**src/rtl/uart_pkg.sv**
```systemverilog
// Shared UART definitions: FSM state encoding, data width and default baud divisor.
// Also intended for the companion receiver.
package uart_pkg;

   localparam int UART_DATA_W          = 8;
   localparam int UART_DEFAULT_CLK_DIV = 434;

   typedef enum logic [2:0] {
      IDLE,
      FETCH,
      START,
      DATA,
      PARITY,
      STOP
   } uart_state_t;

   // Even parity of the byte, inverted when odd parity is selected.
   function automatic logic uart_parity(input logic [UART_DATA_W-1:0] data, input logic odd);
      return (^data) ^ odd;
   endfunction

endpackage

```
**src/rtl/uart_baud_cnt.sv**
```systemverilog
// Bit-time counter: runs 0..CLK_DIV-1 and flags the final cycle of every bit period.
module uart_baud_cnt
   import uart_pkg::*;
#(
   parameter int CLK_DIV = UART_DEFAULT_CLK_DIV
) (
   input  logic clk,
   input  logic rst,
   input  logic clear,
   output logic bit_end
);

   localparam int               CNT_W = (CLK_DIV > 1) ? $clog2(CLK_DIV) : 1;
   localparam logic [CNT_W-1:0] LAST  = CNT_W'(CLK_DIV - 1);

   logic [CNT_W-1:0] r_cnt;

   assign bit_end = (r_cnt == LAST);

   always_ff @(posedge clk or posedge rst) begin
      if (rst) begin
         r_cnt <= '0;
      end else if (clear || bit_end) begin
         r_cnt <= '0;
      end else begin
         r_cnt <= r_cnt + 1'b1;
      end
   end

endmodule

```
**src/rtl/uart_tx.sv**
```systemverilog
// UART transmit serializer fed by a byte FIFO: start, 8 data bits LSB first,
// optional parity, 1 or 2 stop bits; drains the FIFO back-to-back.
module uart_tx
   import uart_pkg::*;
#(
   parameter int CLK_DIV    = UART_DEFAULT_CLK_DIV,
   parameter int STOP_BITS  = 1,
   parameter int PARITY_EN  = 0,
   parameter int PARITY_ODD = 0
) (
   input  logic                   clk,
   input  logic                   rst,
   input  logic                   tx_en,
   input  logic                   fifo_empty,
   input  logic [UART_DATA_W-1:0] fifo_rddata,
   output logic                   fifo_rd,
   output logic                   tx,
   output logic                   busy,
   output logic                   tx_done
);

   localparam int               IDX_W     = $clog2(UART_DATA_W);
   localparam logic [IDX_W-1:0] LAST_DATA = IDX_W'(UART_DATA_W - 1);
   localparam logic [IDX_W-1:0] LAST_STOP = IDX_W'(STOP_BITS - 1);
   localparam logic             PAR_ON    = (PARITY_EN != 0);
   localparam logic             PAR_ODD   = (PARITY_ODD != 0);

   uart_state_t            r_state;
   logic [UART_DATA_W-1:0] r_shift;
   logic [IDX_W-1:0]       r_bit_idx;
   logic                   r_parity;
   logic                   r_tx;
   logic                   w_bit_end;
   logic                   w_baud_clear;
   logic                   w_pop;

   // The pop must land in the IDLE cycle so the FIFO data is valid during FETCH;
   // holding reset suppresses it so nothing is consumed while the block is reset.
   assign w_pop        = (r_state == IDLE) && tx_en && !fifo_empty && !rst;
   assign w_baud_clear = (r_state == IDLE) || (r_state == FETCH);

   assign fifo_rd = w_pop;
   assign tx      = r_tx;
   assign busy    = (r_state != IDLE);
   assign tx_done = (r_state == STOP) && w_bit_end && (r_bit_idx == LAST_STOP);

   uart_baud_cnt #(
      .CLK_DIV (CLK_DIV)
   ) u_baud_cnt (
      .clk     (clk),
      .rst     (rst),
      .clear   (w_baud_clear),
      .bit_end (w_bit_end)
   );

   // r_tx is updated on the same edge as the state, so the line tracks the state exactly.
   always_ff @(posedge clk or posedge rst) begin
      if (rst) begin
         r_state   <= IDLE;
         r_tx      <= 1'b1;
         r_shift   <= '0;
         r_bit_idx <= '0;
         r_parity  <= 1'b0;
      end else begin
         case (r_state)
            IDLE: begin
               r_tx      <= 1'b1;
               r_bit_idx <= '0;
               if (w_pop) begin
                  r_state <= FETCH;
               end
            end
            FETCH: begin
               r_shift  <= fifo_rddata;
               r_parity <= uart_parity(fifo_rddata, PAR_ODD);
               r_tx     <= 1'b0;
               r_state  <= START;
            end
            START: begin
               if (w_bit_end) begin
                  r_tx      <= r_shift[0];
                  r_shift   <= r_shift >> 1;
                  r_bit_idx <= '0;
                  r_state   <= DATA;
               end
            end
            DATA: begin
               if (w_bit_end) begin
                  if (r_bit_idx == LAST_DATA) begin
                     r_bit_idx <= '0;
                     if (PAR_ON) begin
                        r_tx    <= r_parity;
                        r_state <= PARITY;
                     end else begin
                        r_tx    <= 1'b1;
                        r_state <= STOP;
                     end
                  end else begin
                     r_bit_idx <= r_bit_idx + 1'b1;
                     r_tx      <= r_shift[0];
                     r_shift   <= r_shift >> 1;
                  end
               end
            end
            PARITY: begin
               if (w_bit_end) begin
                  r_tx      <= 1'b1;
                  r_bit_idx <= '0;
                  r_state   <= STOP;
               end
            end
            STOP: begin
               if (w_bit_end) begin
                  if (r_bit_idx == LAST_STOP) begin
                     r_bit_idx <= '0;
                     r_state   <= IDLE;
                  end else begin
                     r_bit_idx <= r_bit_idx + 1'b1;
                  end
               end
            end
            default: begin
               r_tx    <= 1'b1;
               r_state <= IDLE;
            end
         endcase
      end
   end

endmodule

```
**config.mk**
```make
export PLATFORM = asap7
export DESIGN_NAME = uart_tx
export DESIGN_NICKNAME = d
export VERILOG_FILES = /design/src/rtl/uart_pkg.sv /design/src/rtl/uart_baud_cnt.sv /design/src/rtl/uart_tx.sv
export SDC_FILE = /design/constraint.sdc
export NUM_CORES = 1
export LEC_CHECK = 0
export BUFFER_PORTS_ARGS = -buffer_cell BUFx4_ASAP7_75t_R
export CAP_MARGIN = 20
export CELL_PAD_IN_SITES_DETAIL_PLACEMENT = 0
export CELL_PAD_IN_SITES_GLOBAL_PLACEMENT = 1
export CORE_MARGIN = 1.5
export CORE_UTILIZATION = 40
export CORNER = WC
export DETAILED_ROUTE_END_ITERATION = 7
export GPL_TIMING_DRIVEN = 0
export PLACE_DENSITY = 0.69
export SLEW_MARGIN = 25
export SYNTH_ARGS = -nofsm -noshare
export SYNTH_HDL_FRONTEND = slang
export SYNTH_SLANG_ARGS = --single-unit
```
**constraint.sdc**
```tcl
# times in ps, capacitances in fF
create_clock -name clk -period 994 [get_ports clk]
set_input_delay 198.8 -clock clk [delete_from_list [all_inputs] [get_ports clk]]
set_output_delay 198.8 -clock clk [all_outputs]
set_load 2 [all_outputs]
```
; After elaboration in Yosys (flattened, before gate mapping)
; Index checks and enable logic that the tools add are counted.
[totals]
inputBits = 12
rom_bits = 0
elab_cells = 67
latchBits = 0
memories = 0
mem_bits_rw = 0
reg_bits = 24
[classes]
order_cmp = 0
div = 0
eq_ne = 16
reduce_logical = 19
mux = 24
n_bitwise = 1
mul = 0
n_addsub = 2
n_shift = 0
[op_table]
columns = operator, count
row1 = 3-bit two-way mux, 12
row2 = 8-bit two-way mux, 3
row3 = 8-bit case mux with 3 select lines, 1
row4 = 3-bit case mux with 6 select lines, 1
row5 = "2-bit by 1-bit != test with 1-bit output, second input constant", 6
row6 = 3-bit case mux with 4 select lines, 1
row7 = 4-bit AND reduction, 3
row8 = "9-bit by 1-bit adder with 9-bit output, second input constant", 1
row9 = "3-bit equality test, second input constant", 3
row10 = "9-bit equality test, second input constant", 1
row11 = 9-bit two-way mux, 1
row12 = 7-bit AND reduction, 1
row13 = "3-bit by 2-bit equality test with 1-bit output, second input constant", 2
row14 = 3-bit zero test, 2
row15 = "2-bit != test, second input constant", 3
row16 = 3-bit nonzero test, 2
row17 = 1-bit logical AND, 5
row18 = 1-bit case mux with 5 select lines, 1
row19 = 1-bit two-way mux, 4
row20 = 4-bit nonzero test, 1
row21 = "3-bit by 1-bit adder with 3-bit output, second input constant", 1
row22 = "3-bit by 1-bit equality test with 1-bit output, second input constant", 1
row23 = 1-bit zero test, 2
row24 = 1-bit logical OR, 2
row25 = other kinds (2), 2

; Depth between registers and ports, before layout
[logic_depth]
word_depth = 6
mapped_depth = 7

; Modules after synthesis
; A second synthesis with hierarchy kept.
[unflattened]
hier_cells = 154
hier_area_um2 = 21.491
[modules_own_cells]
columns = module, instances, area_each_um2, seq_area_each_um2, cells_each
row1 = uart_tx, 1, 14.813, 5.686, 110
row2 = uart_baud_cnt, 1, 6.678, 3.412, 44

; Worst setup path before layout
; OpenSTA, ideal clock, no wires.
[synth_timing]
kind = register to output
start = register u_baud_cnt.r_cnt[0]
end = output tx_done
path_buffers = 0
arrival_time_ps = 308.3
slack_ps = 486.9
path_stages_with_launch = 5
cell_sequence = DFFASRHQNx1 > INVx1 > AND4x1 > AND3x1 > AND4x1
[synth_between]
elab_chain_cells = 3
[synth_rtl]
columns = item, line_no
row1 = "start, declared", uart_baud_cnt.sv:16  ; logic [CNT_W-1:0] r_cnt;
row2 = "start signal, assigned", uart_baud_cnt.sv:26  ; r_cnt <= r_cnt + 1'b1;
row3 = 9-bit equality test, uart_baud_cnt.sv:18  ; assign bit_end = (r_cnt == LAST);
row4 = 1-bit logical AND (2 in series), uart_tx.sv:45  ; assign tx_done = (r_state == STOP) && w_bit_end && (r_bit_idx == LAST_STOP);
row5 = "end, declared", uart_tx.sv:19  ; output logic tx_done
; Every way passes these cells.

; Worst setup path in the final report
; Same ends and word-level chain as after synthesis.

==> impl_metrics.env <==
export IMPL_p_per_area_nw_per_um2=956
export IMPL_cp_start_kind="register"
export IMPL_drt_wl_total_um=486
export IMPL_p_leak_nw=351
export IMPL_firstDrtPassIters=3
export IMPL_cts_buffer_depth=2
export IMPL_area_growth_pct=19.3
export IMPL_grt_pass1_vias=1699
export IMPL_crit_chain="INVx1, AND4x1, AND3x1, AND4x1, BUFx4"
export IMPL_holdBufCountCts=0
export IMPL_grt_pass1_wl_um=797
export IMPL_syn_avg_cell_area_sq_um=0.133
export IMPL_rsz0062_at_grt="no"
export IMPL_pre_cts_ws_ps=432
export IMPL_critical_path_top_delay_family="simple AND/OR/NAND/NOR gates"
export IMPL_synth_ff_type="DFFASRHQNx1"
export IMPL_track_usage_pct=5.33
export IMPL_layout_drive_gt1_share_pct=25.1
export IMPL_critPathRequiredTime_ps=795
export IMPL_clk_pin_slew_ps=63
export IMPL_dieHeight_um=10.7
export IMPL_viasPerCell=6.51
export IMPL_cpPeakStageDelay_ps=139
export IMPL_cp_end_kind="primary output"
export IMPL_placementRows=27
export IMPL_worstHoldPathCells=1
export IMPL_rrSetupSlack_ps=556
export IMPL_clock_sinks=24
export IMPL_clock_latency_ps=72
export IMPL_layout_common_cells="DFFASRHQNx1, TIEHIx1, INVx1"
export IMPL_cts_tree="built"
export IMPL_fmax_mhz=1530
export IMPL_vias=1778
export IMPL_arrival_ps=456
export IMPL_fin_crit_sh_pct=65.9
export IMPL_ys_ff_latch=24
export IMPL_final_antenna_net_count=0
export IMPL_slew_violations=0
export IMPL_final_util_pct=50.7
export IMPL_dp_hpwl_um=373
export IMPL_status="completed"
export IMPL_worst_pin_slew_ps=99.6
export IMPL_synthSimpleGateAreaFrac_pct=31.2
export IMPL_coreArea_sq_um=55.5
export IMPL_fin_cells=273
export IMPL_worst_hold_path_type="reg -> reg"
export IMPL_synth_area_sq_um=23.6
export IMPL_reg2reg_depth=6
export IMPL_drt_iter0_markers=53
export IMPL_synth_comb_area_leader="simple AND/OR/NAND/NOR gates"
export IMPL_cts_setup_buffers=0
export IMPL_nFillCells=307
export IMPL_worst_slack_ps=339
export IMPL_yosysSeqAreaShare_pct=38.6
export IMPL_io_buffers=15
export IMPL_worstPathMaxFanout=7
export IMPL_worst_hold_path_endpoint="r_shift[0]"
export IMPL_layout_nets=233
export IMPL_grt_overflow_total=0
export IMPL_synth_cell_types=34
export IMPL_chipWidth_um=10.7
export IMPL_fin_crit_ps=655
export IMPL_grt_max_degree=15
export IMPL_io_pins=16
export IMPL_synth_compound_area_share_pct=18.9
export IMPL_drc=0
export IMPL_async_flop_share_pct=100
export IMPL_fin_skew_ps=6.39
export IMPL_path_class="reg -> out"
export IMPL_htree_levels=1
export IMPL_regToRegStartpoint="r_bit_idx[0]"
export IMPL_start_util_pct=42.5
export IMPL_gp_congestion=0.563
export IMPL_synth_xor_area_share_pct=2.10
export IMPL_r2r_end="r_shift[7]"
export IMPL_slowest_stage="DFFASRHQNx1"
export IMPL_maxCapViolations=0
export IMPL_die_area_sq_um=114
export IMPL_yosys_area_share_adder_pct=0
export IMPL_hp_start="r_shift[0]"
export IMPL_ys_warn_count=1
export IMPL_place_inst=270
export IMPL_cpMostUsedCell="AND4x1"
export IMPL_path_buf_inv=2
export IMPL_synthCells=177
export IMPL_setup_viol=0
export IMPL_n_antenna_cell=0
export IMPL_tns_ps=0
export IMPL_relSlewSlack_pct=68.9
export IMPL_hold_viol_final=0
export IMPL_ir_worst_vdd_mv=0.344
export IMPL_ctsRootBufferMaster="BUFx2"
export IMPL_cts_made_buffers=3
export IMPL_wl_per_cell_um=1.78
export IMPL_cts_resized=0
==> worst max-delay path by stage <==
stage / start / to / slack, ps / depth (start not counted)
global route: u_baud_cnt.r_cnt[0] / tx_done / 319 / 5
finish: u_baud_cnt.r_cnt[0] / tx_done / 339 / 5
floorplan: u_baud_cnt.r_cnt[0] / tx_done / 487 / 4
global placement: u_baud_cnt.r_cnt[0] / tx_done / 439 / 5
CTS: u_baud_cnt.r_cnt[0] / tx_done / 340 / 5
detailed placement: u_baud_cnt.r_cnt[0] / tx_done / 432 / 5
==> cell families after synthesis <==
group / Yosys count
buffers and inverters: 33
AOI/OAI and AO/OA: 38
other: 1
xor gates and xnor gates: 3
DFF: 24
and+or+nand+nor: 78
==> power breakdown <==
part | internal (W) | total (W) | switching (W)
Sequential | 0.0000150 | 0.0000151 | 0
Combinational | 0.00000116 | 0.00000275 | 0.00000131
Clock | 0.00000246 | 0.00000906 | 0.00000660
Total | 0.0000186 | 0.0000269 | 0.00000791
==> sequential cells by signal, indices dropped and copies added (netlist names) <==
signal and count:
r_shift 8, r_state 3, r_bit_idx 3, u_baud_cnt.r_cnt 9, tx 1
==> Yosys cell counts, types with 3 or more instances <==
cell	count	area share, %
AND3x1	16	5.9
NAND2x1	14	5.2
BUFx2	6	1.9
OA21x2	3	1.3
OAI21x1	3	1.5
AO21x1	12	4.5
DFFASRHQNx1	24	39
AND4x1	9	3.9
AO221x1	3	1.9
NOR2x1	3	1.1
INVx1	20	3.7
AND2x2	7	2.6
BUFx6f	4	2.5
AOI21x1	6	3.0
AO32x1	4	2.0
OR2x2	3	1.1
OR3x1	15	5.6
OR4x1	5	2.2
==> cell type report <==
class                   instances  area, sq um  share of cell area (%)
clock buffers                   3        0.219                   0.778
repair buffers                 16         1.74                    6.17
multi-input cells             119         12.3                    43.8
tie cells                      24         1.05                    3.73
flip-flops and latches         24         9.10                    32.3
plain buffers                  12         1.20                    4.25
inverters                      21        0.948                    3.37
well taps                      54         1.57                    5.60
==> through the flow <==
step / total power, W / hold slack, ps / area [sq um]
2_1_floorplan: 0.0000170 / 79.6 / 24.6
3_3_place_gp: 0.0000181 / 82.2 / 27.7
3_5_place_dp: 0.0000183 / 84.0 / 27.9
4_1_cts: 0.0000268 / 82.3 / 28.1
5_1_grt: 0.0000278 / 84.0 / 28.1
6_report: 0.0000269 / 82.8 / 28.1
==> worst register-to-register path: cells and delay by family (launching register included) <==
family                 cells  stage delay [ps]
and+or+nand+nor            3              166
DFF                        1              139
AOI/OAI and AO/OA          1               51
buffers and inverters      2               59
==> metal layers <==
layer	vias to the layer above	part of all wire, %	routed length, um	GRT usage [%]
M1	681	-	-	-
M2	997	39	188	11.8
M3	88	51	248	11.0
M4	12	7.6	37	1.61
M5	0	2.5	12	1.41
M6	0	0	0	0
M7	-	0	0	0
Power figures use the tool's default switching activity.
